[config.mk]
export PLATFORM = ihp-sg13g2
export DESIGN_NAME = pac_move_ctrl
export DESIGN_NICKNAME = d
export VERILOG_FILES = /design/src/rtl/pac_move_ctrl.sv
export SDC_FILE = /design/constraint.sdc
export NUM_CORES = 1
export LEC_CHECK = 0
export BUFFER_PORTS_ARGS = -buffer_cell sg13g2_buf_2
export CORE_MARGIN = 20
export CORE_UTILIZATION = 59
export CTS_BUF_LIST = sg13g2_buf_16
export CTS_CLUSTER_SIZE = 4
export DETAILED_ROUTE_END_ITERATION = 16
export GPL_TIMING_DRIVEN = 0
export PLACE_DENSITY = 0.87
export SYNTH_ARGS = -nofsm -noshare
export SYNTH_HDL_FRONTEND = slang
export SYNTH_SLANG_ARGS = --single-unit
[constraint.sdc]
create_clock -name clk -period 2 [get_ports clk]
set_clock_uncertainty 0.15 [all_clocks]
set_input_delay 0.2 -clock clk [delete_from_list [all_inputs] [get_ports clk]]
set_output_delay 0.2 -clock clk [all_outputs]
set_load 0.05 [all_outputs]
[src/rtl/pac_move_ctrl.sv]
// Pac-Man movement initiator: owns tile-aligned position/heading, probes the
// collision checker once per move slot and commits, retries or stops.
module pac_move_ctrl #(
  parameter int unsigned TILE    = 32,
  parameter int unsigned CHK_LAT = 2,
  parameter int unsigned X_MIN   = 0,
  parameter int unsigned X_MAX   = 608,
  parameter int unsigned Y_MIN   = 0,
  parameter int unsigned Y_MAX   = 448,
  parameter int unsigned START_X = 288,
  parameter int unsigned START_Y = 352
) (
  input  logic       clk,
  input  logic       rst,
  input  logic       move_tick,
  input  logic       dir_req_valid,
  input  logic [1:0] dir_req,
  output logic [9:0] probe_x,
  output logic [8:0] probe_y,
  output logic [1:0] probe_dir,
  input  logic       can_move,
  output logic [9:0] pac_x,
  output logic [8:0] pac_y,
  output logic [1:0] pac_dir,
  output logic       moving,
  output logic       busy,
  output logic       step_done
);

  typedef enum logic [1:0] {IDLE, PROBE_A, PROBE_B, DECIDE} state_t;

  localparam logic [1:0]  D_UP    = 2'b00;
  localparam logic [1:0]  D_DOWN  = 2'b01;
  localparam logic [1:0]  D_LEFT  = 2'b10;
  localparam logic [1:0]  D_RIGHT = 2'b11;

  localparam logic [10:0] X_LO_W  = 11'(X_MIN + TILE);
  localparam logic [10:0] X_MAX_W = 11'(X_MAX);
  localparam logic [10:0] TILE_XW = 11'(TILE);
  localparam logic [9:0]  Y_LO_W  = 10'(Y_MIN + TILE);
  localparam logic [9:0]  Y_MAX_W = 10'(Y_MAX);
  localparam logic [9:0]  TILE_YW = 10'(TILE);

  state_t     state, state_n;
  logic [3:0] cnt;
  logic       req_pending;
  logic [1:0] req_dir;
  logic       probe_req;   // current probe used the buffered request
  logic       from_a;      // decision follows the first probe of this slot
  logic       cm_q;        // can_move sampled at end of probe wait

  logic       vblock, ok, retry;
  logic [10:0] sum_x;
  logic [9:0]  sum_y;
  logic [9:0]  nx;
  logic [8:0]  ny;

  // State register
  always_ff @(posedge clk or negedge rst) begin
    if (!rst) state <= IDLE;
    else      state <= state_n;
  end

  // Next-state selection
  always_comb begin
    state_n = state;
    unique case (state)
      IDLE:             if (move_tick) state_n = PROBE_A;
      PROBE_A, PROBE_B: if (cnt == 4'd1) state_n = DECIDE;
      DECIDE:           state_n = retry ? PROBE_B : IDLE;
      default:          state_n = IDLE;
    endcase
  end

  // Decision and target-position computation
  always_comb begin
    sum_x  = {1'b0, pac_x} + TILE_XW;
    sum_y  = {1'b0, pac_y} + TILE_YW;
    vblock = ((probe_dir == D_UP)   && ({1'b0, pac_y} < Y_LO_W)) ||
             ((probe_dir == D_DOWN) && (sum_y > Y_MAX_W));
    ok     = cm_q && !vblock;
    retry  = !ok && from_a && probe_req && (probe_dir != pac_dir);
    nx     = pac_x;
    ny     = pac_y;
    unique case (probe_dir)
      D_UP:    ny = pac_y - 9'(TILE);
      D_DOWN:  ny = sum_y[8:0];
      D_LEFT:  nx = ({1'b0, pac_x} < X_LO_W) ? 10'(X_MAX) : pac_x - 10'(TILE);
      D_RIGHT: nx = (sum_x > X_MAX_W) ? 10'(X_MIN) : sum_x[9:0];
      default: ;
    endcase
  end

  // Registered datapath: request buffer, probe outputs, position and status
  always_ff @(posedge clk or negedge rst) begin
    if (!rst) begin
      pac_x       <= 10'(START_X);
      pac_y       <= 9'(START_Y);
      pac_dir     <= D_LEFT;
      probe_x     <= 10'(START_X);
      probe_y     <= 9'(START_Y);
      probe_dir   <= D_LEFT;
      moving      <= 1'b0;
      busy        <= 1'b0;
      step_done   <= 1'b0;
      req_pending <= 1'b0;
      req_dir     <= '0;
      probe_req   <= 1'b0;
      from_a      <= 1'b0;
      cm_q        <= 1'b0;
      cnt         <= '0;
    end else begin
      step_done <= 1'b0;
      busy      <= (state_n != IDLE);
      if (dir_req_valid) begin
        req_dir     <= dir_req;
        req_pending <= 1'b1;
      end
      unique case (state)
        IDLE: if (move_tick) begin
          probe_x   <= pac_x;
          probe_y   <= pac_y;
          probe_dir <= req_pending ? req_dir : pac_dir;
          probe_req <= req_pending;
          cnt       <= 4'(CHK_LAT);
        end
        PROBE_A, PROBE_B: begin
          cnt <= cnt - 4'd1;
          if (cnt == 4'd1) begin
            cm_q   <= can_move;
            from_a <= (state == PROBE_A);
          end
        end
        DECIDE: begin
          if (ok) begin
            pac_x     <= nx;
            pac_y     <= ny;
            pac_dir   <= probe_dir;
            moving    <= 1'b1;
            step_done <= 1'b1;
            // a request landing in this same cycle keeps the buffer pending
            if (probe_req && !dir_req_valid) req_pending <= 1'b0;
          end else if (retry) begin
            probe_dir <= pac_dir;
            probe_req <= 1'b0;
            cnt       <= 4'(CHK_LAT);
          end else begin
            moving    <= 1'b0;
            step_done <= 1'b1;
          end
        end
        default: ;
      endcase
    end
  end

endmodule

==> results of run 1 <==
cell usage after synthesis (all sizes together):
master and instances:
o21ai 27, nor2 15, buf 28, tielo 1, nor3 9, xor2 2, inv 24, a21oi 10
nor2b 5, dfrbpq 37, nand2 25, and2 2, mux2 8, and4 1, nor4 5, nand3b 2
nand3 4, xnor2 9, nand2b 6, or3 2, a21o 5, a221oi 2, a22oi 6
path summary, 6_finish.rpt:
| path | from | end | slack [ns] | cells after the start |
|---|---|---|---|---|
| min reg2reg | probe_y[8]$_DFFE_PN1P_ | probe_y[8]$_DFFE_PN1P_ | 0.13 | 2 |
| max in group asynchronous | rst | probe_x[6]$_DFFE_PN0P_ | 1.08 | 3 |
| min in group asynchronous | rst | probe_req$_DFFE_PN0P_ | 0.23 | 2 |
| max | probe_dir[0]$_DFFE_PN0P_ | cnt[3]$_DFFE_PN0P_ | 0.33 | 7 |
| max reg2reg | probe_dir[0]$_DFFE_PN0P_ | cnt[3]$_DFFE_PN0P_ | 0.33 | 7 |
| min | dir_req[1] | req_dir[1]$_DFFE_PN0P_ | 0.06 | 3 |
report_power, final:
group          switching [mW]  internal (mW)  total (mW)
sequential              0.173           1.42        1.59
combinational           0.950          0.538        1.49
clock                   0.246          0.657       0.903
metal layers:
layer,GRT usage [%],routed length (um)
Metal5,0,0
Metal4,0,280
Metal3,10.6,3060
Metal2,22.6,4400
area by class of cell:
class                      instances  area, um^2  share of cell area (%)
buffer                            28         296                    6.36
timing repair buffer              45         383                    8.23
tie                               20         145                    3.12
multi-input combinational        145        1460                    31.4
inverter                          24         131                    2.81
clock inverter                     3        16.3                   0.351
clock buffer                       9         408                    8.78
sequential                        37        1810                    39.0
placed cells by master (no fill, tap or decap), drive strengths merged, types with 2 or more instances in the layout:
cell / count
a21o: 5
a21oi: 10
a221oi: 2
a22oi: 6
and2: 2
buf: 82
dfrbpq: 37
inv: 27
mux2: 8
nand2: 25
nand2b: 6
nand3: 4
nand3b: 2
nor2: 15
nor2b: 5
nor3: 9
nor4: 5
o21ai: 27
or3: 2
tielo: 20
xnor2: 9
xor2: 2
per-stage QoR:
| stage | setup WS [ns] | area (um^2) | cells | utilization (%) |
|---|---|---|---|---|
| 2_1_floorplan | 0.579 | 3840 | 254 | - |
| 3_3_place_gp | 0.677 | 4130 | 285 | 69.3 |
| 3_5_place_dp | 0.431 | 4230 | 299 | 71.0 |
| 4_1_cts | 0.336 | 4650 | 311 | 78.2 |
| 5_1_grt | 0.239 | 4650 | 311 | 78.2 |
| 6_report | 0.327 | 4650 | 311 | 78.2 |
logic make-up (layout without fill, tap and decap cells):
family                 after synthesis  after routing  share of synthesized area, %
XOR/XNOR                            11             11                          4.31
AO/OA/AOI/OAI                       50             50                          13.3
other                                1             20                         0.196
buffers and inverters               52            109                          11.5
AND/OR/NAND/NOR                     76             76                          17.9
multiplexers                         8              8                          3.92
flip-flops                          37             37                          48.9
state kept, by name, indices dropped and copies added, names as in the netlist, 2 cells and up:
name / count
pac_x: 5
probe_x: 5
probe_y: 4
state: 2
pac_y: 4
cnt: 4
pac_dir: 2
req_dir: 2
probe_dir: 2
critical path, stage by stage, from the launching register on:
cell	delay, ns
sg13g2_dfrbpq_1	0.22
sg13g2_buf_16	0.10
sg13g2_buf_1	0.15
sg13g2_nand3b_1	0.19
sg13g2_o21ai_1	0.19
sg13g2_or3_2	0.17
sg13g2_nand3_1	0.21
sg13g2_a21o_1	0.17
==> impl_metrics.env, run 1 <==
export IMPL_synthDominantCellAreaShare_pct=48.9
export IMPL_clkLatencyLatePin_ns=0.16
export IMPL_gr_total_overflow=0
export IMPL_synth_cell_types=29
export IMPL_detailed_placement_wirelength_estimate_um=5500
export IMPL_dieHeight_um=119
export IMPL_irDropWorstVdd_v=0.00636
export IMPL_post_synth_main_area_contributors="sg13g2_dfrbpq_1, sg13g2_o21ai_1, sg13g2_nand2_1"
export IMPL_gr_usage_all_layers_pct=7.91
export IMPL_fmaxAchievable_mhz=598
export IMPL_drc_errors=0
export IMPL_cts_root_buf="sg13g2_buf_16"
export IMPL_worstSetupEndpointType="register"
export IMPL_initial_core_util_pct=62.3
export IMPL_initial_antenna_violation_count=0
export IMPL_number_of_nets_in_the_final_layout=317
export IMPL_clk_path_buf_depth=2
export IMPL_max_cap_violations=0
export IMPL_cts_buffers_inserted=9
export IMPL_die_width_um=119
export IMPL_worst_setup_path_type="reg2reg"
export IMPL_postCtsResizedCells=0
export IMPL_status="finished, final reports clean"
export IMPL_routed_wire_length_per_instance_um=24.9
export IMPL_post_synth_top_area_cell="sg13g2_dfrbpq_1"
export IMPL_worst_ep_arrival_time_ns=1.56
export IMPL_tritoncts="built"
export IMPL_cts_clk_slew_worst_paths_ns=0.02
export IMPL_fp_dieArea_mm2=0.0142
export IMPL_mappedNetlistArea_mm2=0.00371
export IMPL_synth_yosys_warnings=1
export IMPL_grt_pass1_wl_um=12100
export IMPL_pins_over_their_fanout_limit=0
export IMPL_hold_viol_final=0
export IMPL_post_synthesis_sequential_area_ratio_pct=48.9
export IMPL_final_max_slew_viol_count=0
export IMPL_worst_ep_required_time_ns=1.89
export IMPL_final_weighted_congestion_in_routability_driven_placement=0.531
export IMPL_max_slew_worst_pin_slew_ns=0.327
export IMPL_routed_via_count=1776
export IMPL_top_level_ports=52
export IMPL_antenna_cells=0
export IMPL_rsz0062_at_grt="no"
export IMPL_final_setup_tns_ns=0
export IMPL_core_mm2=0.00595
export IMPL_grt_max_degree=9
export IMPL_cts_hold_buffers_added=0
export IMPL_setup_violating_endpoint_count_in_the_final_report=0
export IMPL_final_period_utilization_pct=83.6
export IMPL_synthesis_area_per_instance_um2=15.8
export IMPL_p_total_mw=3.98
export IMPL_layout_filler_cells=236
export IMPL_postCtsSetupBuffers=0
export IMPL_first_pass_iters=4
export IMPL_rows=20
export IMPL_place_port_buffers=31
export IMPL_power_per_cell_area_mw_per_mm2=856
export IMPL_clock_sink_count=37
export IMPL_grt_pass1_vias=1772
export IMPL_area_growth_synth_to_final_pct=25.5
export IMPL_ant_nets=0
export IMPL_synth_seq_cells=37
export IMPL_drive_gt1_share_pct=16.1
export IMPL_period_needed_ns=1.67
export IMPL_worst_path_max_fanout=8
export IMPL_drt_initial_drc_count=86
export IMPL_max_transition_margin_pct=87.0
export IMPL_htreeDepth=3
export IMPL_worst_hold_slack_ns=0.0602
export IMPL_postRouteWirelength_um=7730
export IMPL_timing_critical_path_from_type="register"
export IMPL_cellLeakagePower_nw=120
export IMPL_post_drt_via_cell_ratio=5.71
export IMPL_hold_class="in2reg"
export IMPL_syn_instance_count=235
export IMPL_floorplan_tapcells=0
No activity file was read; power rests on OpenSTA's default activity.
==> run 2: changes to the inputs <==
- CORE_UTILIZATION: 59 -> 49
- PLACE_DENSITY: 0.87 -> 0.77
- clock period: 2 -> 1.4 ns (I/O delays scaled with it)
==> impl_metrics.env, run 2 (same netlist as run 1, synthesis figures left out) <==
export IMPL_internal_power_mw=3.87
export IMPL_place_port_buffers=31
export IMPL_initial_core_util_pct=51.6
export IMPL_drc_errors=0
export IMPL_worstSetupEndpointType="register"
export IMPL_timing_critical_path_from_type="register"
export IMPL_timing_hold_worst_endpoint="req_pending$_DFF_PN0_"
export IMPL_layout_cells_most_common="sg13g2_buf_1"
export IMPL_max_cap_violations=0
export IMPL_fp_dieArea_mm2=0.0161
export IMPL_drt_initial_drc_count=72
export IMPL_hold_viol_final=0
export IMPL_place_area_mm2=0.00423
export IMPL_final_period_utilization_pct=97.6
export IMPL_worst_ep_arrival_time_ns=1.26
export IMPL_hold_path_startpoint="dir_req_valid"
export IMPL_tritoncts="built"
export IMPL_die_width_um=127
export IMPL_clock_power_share_pct=22.5
export IMPL_combinational_power_share_pct=38.7
export IMPL_post_layout_nonfiller_instances=326
export IMPL_cp_slowest_stage_delay_ns=0.22
export IMPL_max_slew_worst_pin_slew_ns=0.331
export IMPL_fmaxAchievable_mhz=732
export IMPL_r2r_start="state[0]$_DFF_PN0_"
export IMPL_postRouteWirelength_um=7140
export IMPL_grt_max_degree=9
export IMPL_drive_gt1_share_pct=19.0
export IMPL_detailed_placement_wirelength_estimate_um=5420
export IMPL_routed_wire_length_per_instance_um=21.9
export IMPL_ant_nets=0
export IMPL_seq_power_share_pct=38.8
export IMPL_antenna_cells=0
export IMPL_post_drt_via_cell_ratio=5.46
export IMPL_cellLeakagePower_nw=186
export IMPL_reg2reg_to="req_pending$_DFF_PN0_"
export IMPL_top_level_ports=52
export IMPL_final_max_slew_viol_count=0
export IMPL_clk_path_buf_depth=2
export IMPL_max_transition_margin_pct=86.8
export IMPL_switching_share_pct=33.4
export IMPL_placed_cells=299
export IMPL_cts_buffers_inserted=9
export IMPL_htreeDepth=3
export IMPL_gr_total_overflow=0
export IMPL_grt_pass1_vias=1866
export IMPL_critical_path_slowest_cell="sg13g2_or3_2"
export IMPL_period_needed_ns=1.37
export IMPL_utilization_pct=67.5
export IMPL_finish_instance_area_mm2=0.00485
export IMPL_grt_pass1_wl_um=11400
export IMPL_pins_over_their_fanout_limit=0
export IMPL_dieHeight_um=127
export IMPL_core_mm2=0.00719
export IMPL_critical_path_top_cell_by_count="sg13g2_o21ai_1"
export IMPL_hold_class="in2reg"
export IMPL_rows=22
export IMPL_routed_via_count=1781
export IMPL_initial_antenna_violation_count=0
export IMPL_clkLatencyLatePin_ns=0.16
export IMPL_worst_setup_path_type="reg2reg"
export IMPL_first_pass_iters=4
export IMPL_area_growth_synth_to_final_pct=30.8
export IMPL_layout_filler_cells=341
export IMPL_floorplan_tapcells=0
export IMPL_number_of_nets_in_the_final_layout=328
export IMPL_setup_slack_of_the_worst_register_to_register_path_ns=0.03
export IMPL_path_cells="buf_8 -> buf_2 -> and2_2 -> o21ai_1 -> or3_2 -> buf_1 -> o21ai_1 -> nand2b_1"
export IMPL_status="finished, final reports clean"
export IMPL_irDropWorstVdd_v=0.00656
export IMPL_gr_usage_all_layers_pct=6.38
export IMPL_worst_path_max_fanout=8
export IMPL_clock_sink_count=37
export IMPL_depth_of_the_worst_hold_timing_path=2
export IMPL_final_cell_mix="sg13g2_buf_1, sg13g2_buf_2, sg13g2_dfrbpq_1"
export IMPL_final_weighted_congestion_in_routability_driven_placement=0.526
export IMPL_power_per_cell_area_mw_per_mm2=1200
export IMPL_power_net_switching_mw=1.94
export IMPL_biggestRegsByFlops="pac_x (5), probe_x (5)"
export IMPL_cts_clk_slew_worst_paths_ns=0.02
export IMPL_rr_worst_depth=8
export IMPL_cts_root_buf="sg13g2_buf_16"
export IMPL_setup_violating_endpoint_count_in_the_final_report=0
export IMPL_worst_ep_required_time_ns=1.29
==> run 2: final cells by class <==
| type | instances | area (um^2) | area share [%] |
|---|---|---|---|
| inverter | 24 | 131 | 2.69 |
| multi-input combinational | 145 | 1480 | 30.5 |
| tie | 20 | 145 | 2.99 |
| sequential | 37 | 1810 | 37.4 |
| clock buffer | 9 | 408 | 8.42 |
| timing repair buffer | 57 | 548 | 11.3 |
| clock inverter | 7 | 38.1 | 0.786 |
| buffer | 27 | 287 | 5.91 |
==> run 2: worst max-delay path, delay by kind of cell (launching register included) <==
kind | cells | cell delay [ns]
AO/OA/AOI/OAI | 2 | 0.19
buffers and inverters | 3 | 0.29
flip-flops | 1 | 0.18
AND/OR/NAND/NOR | 3 | 0.43
==> run 2: how the worst max path moves through the flow <==
| stage | startpoint | to | depth (start not counted) |
|---|---|---|---|
| 2_1_floorplan | probe_dir[0]$_DFFE_PN0P_ | probe_dir[0]$_DFFE_PN0P_ | 7 |
| 3_3_place_gp | pac_y[5]$_DFFE_PN1P_ | cnt[2]$_DFFE_PN0P_ | 5 |
| 3_5_place_dp | state[0]$_DFF_PN0_ | probe_x[6]$_DFFE_PN0P_ | 9 |
| 4_1_cts | probe_dir[0]$_DFFE_PN0P_ | probe_dir[0]$_DFFE_PN0P_ | 8 |
| 5_1_grt | state[1]$_DFF_PN0_ | req_pending$_DFF_PN0_ | 8 |
| 6_report | state[0]$_DFF_PN0_ | req_pending$_DFF_PN0_ | 8 |
==> run 2: timing repair <==
item | 4_1_cts | 5_1_grt
pin swaps | 5 | 4
endpoints found under the setup margin | 16 | 11
hold buffers | 2 | 0
endpoints found under the hold margin | 1 | 0
resized for setup | 8 | 6
setup buffers | 4 | 6
==> run 2: power by group through the flow <==
stage          clock network (mW)  registers (mW)  logic [mW]
5_1_grt                      1.36            2.29        2.42
2_1_floorplan                   0            2.43        1.36
3_5_place_dp                    0            2.26        2.08
4_1_cts                      1.32            2.26        2.14
3_3_place_gp                    0            2.25        2.00
6_report                     1.31            2.25        2.25
==> run 2: stage by stage <==
step                      worst slack, ns  power (mW)  TNS [ns]  hold slack (ns)
final                              0.0342        5.81         0           0.0182
after global routing              -0.0291        6.07   -0.0719           0.0207
after CTS                          0.0178        5.71         0          0.00854
after detailed placement           -0.129        4.34    -0.908            0.126
after global placement             0.0834        4.25         0            0.122
after floorplan                     0.101        3.79         0           0.0709
==> run 2: layer usage <==
metal   vias up  wire (um)  track usage [%]
Metal5        -          0                0
Metal4        0        254                0
Metal3       40       3010             9.72
Metal2      786       3870             16.7
Metal1      955          -                -
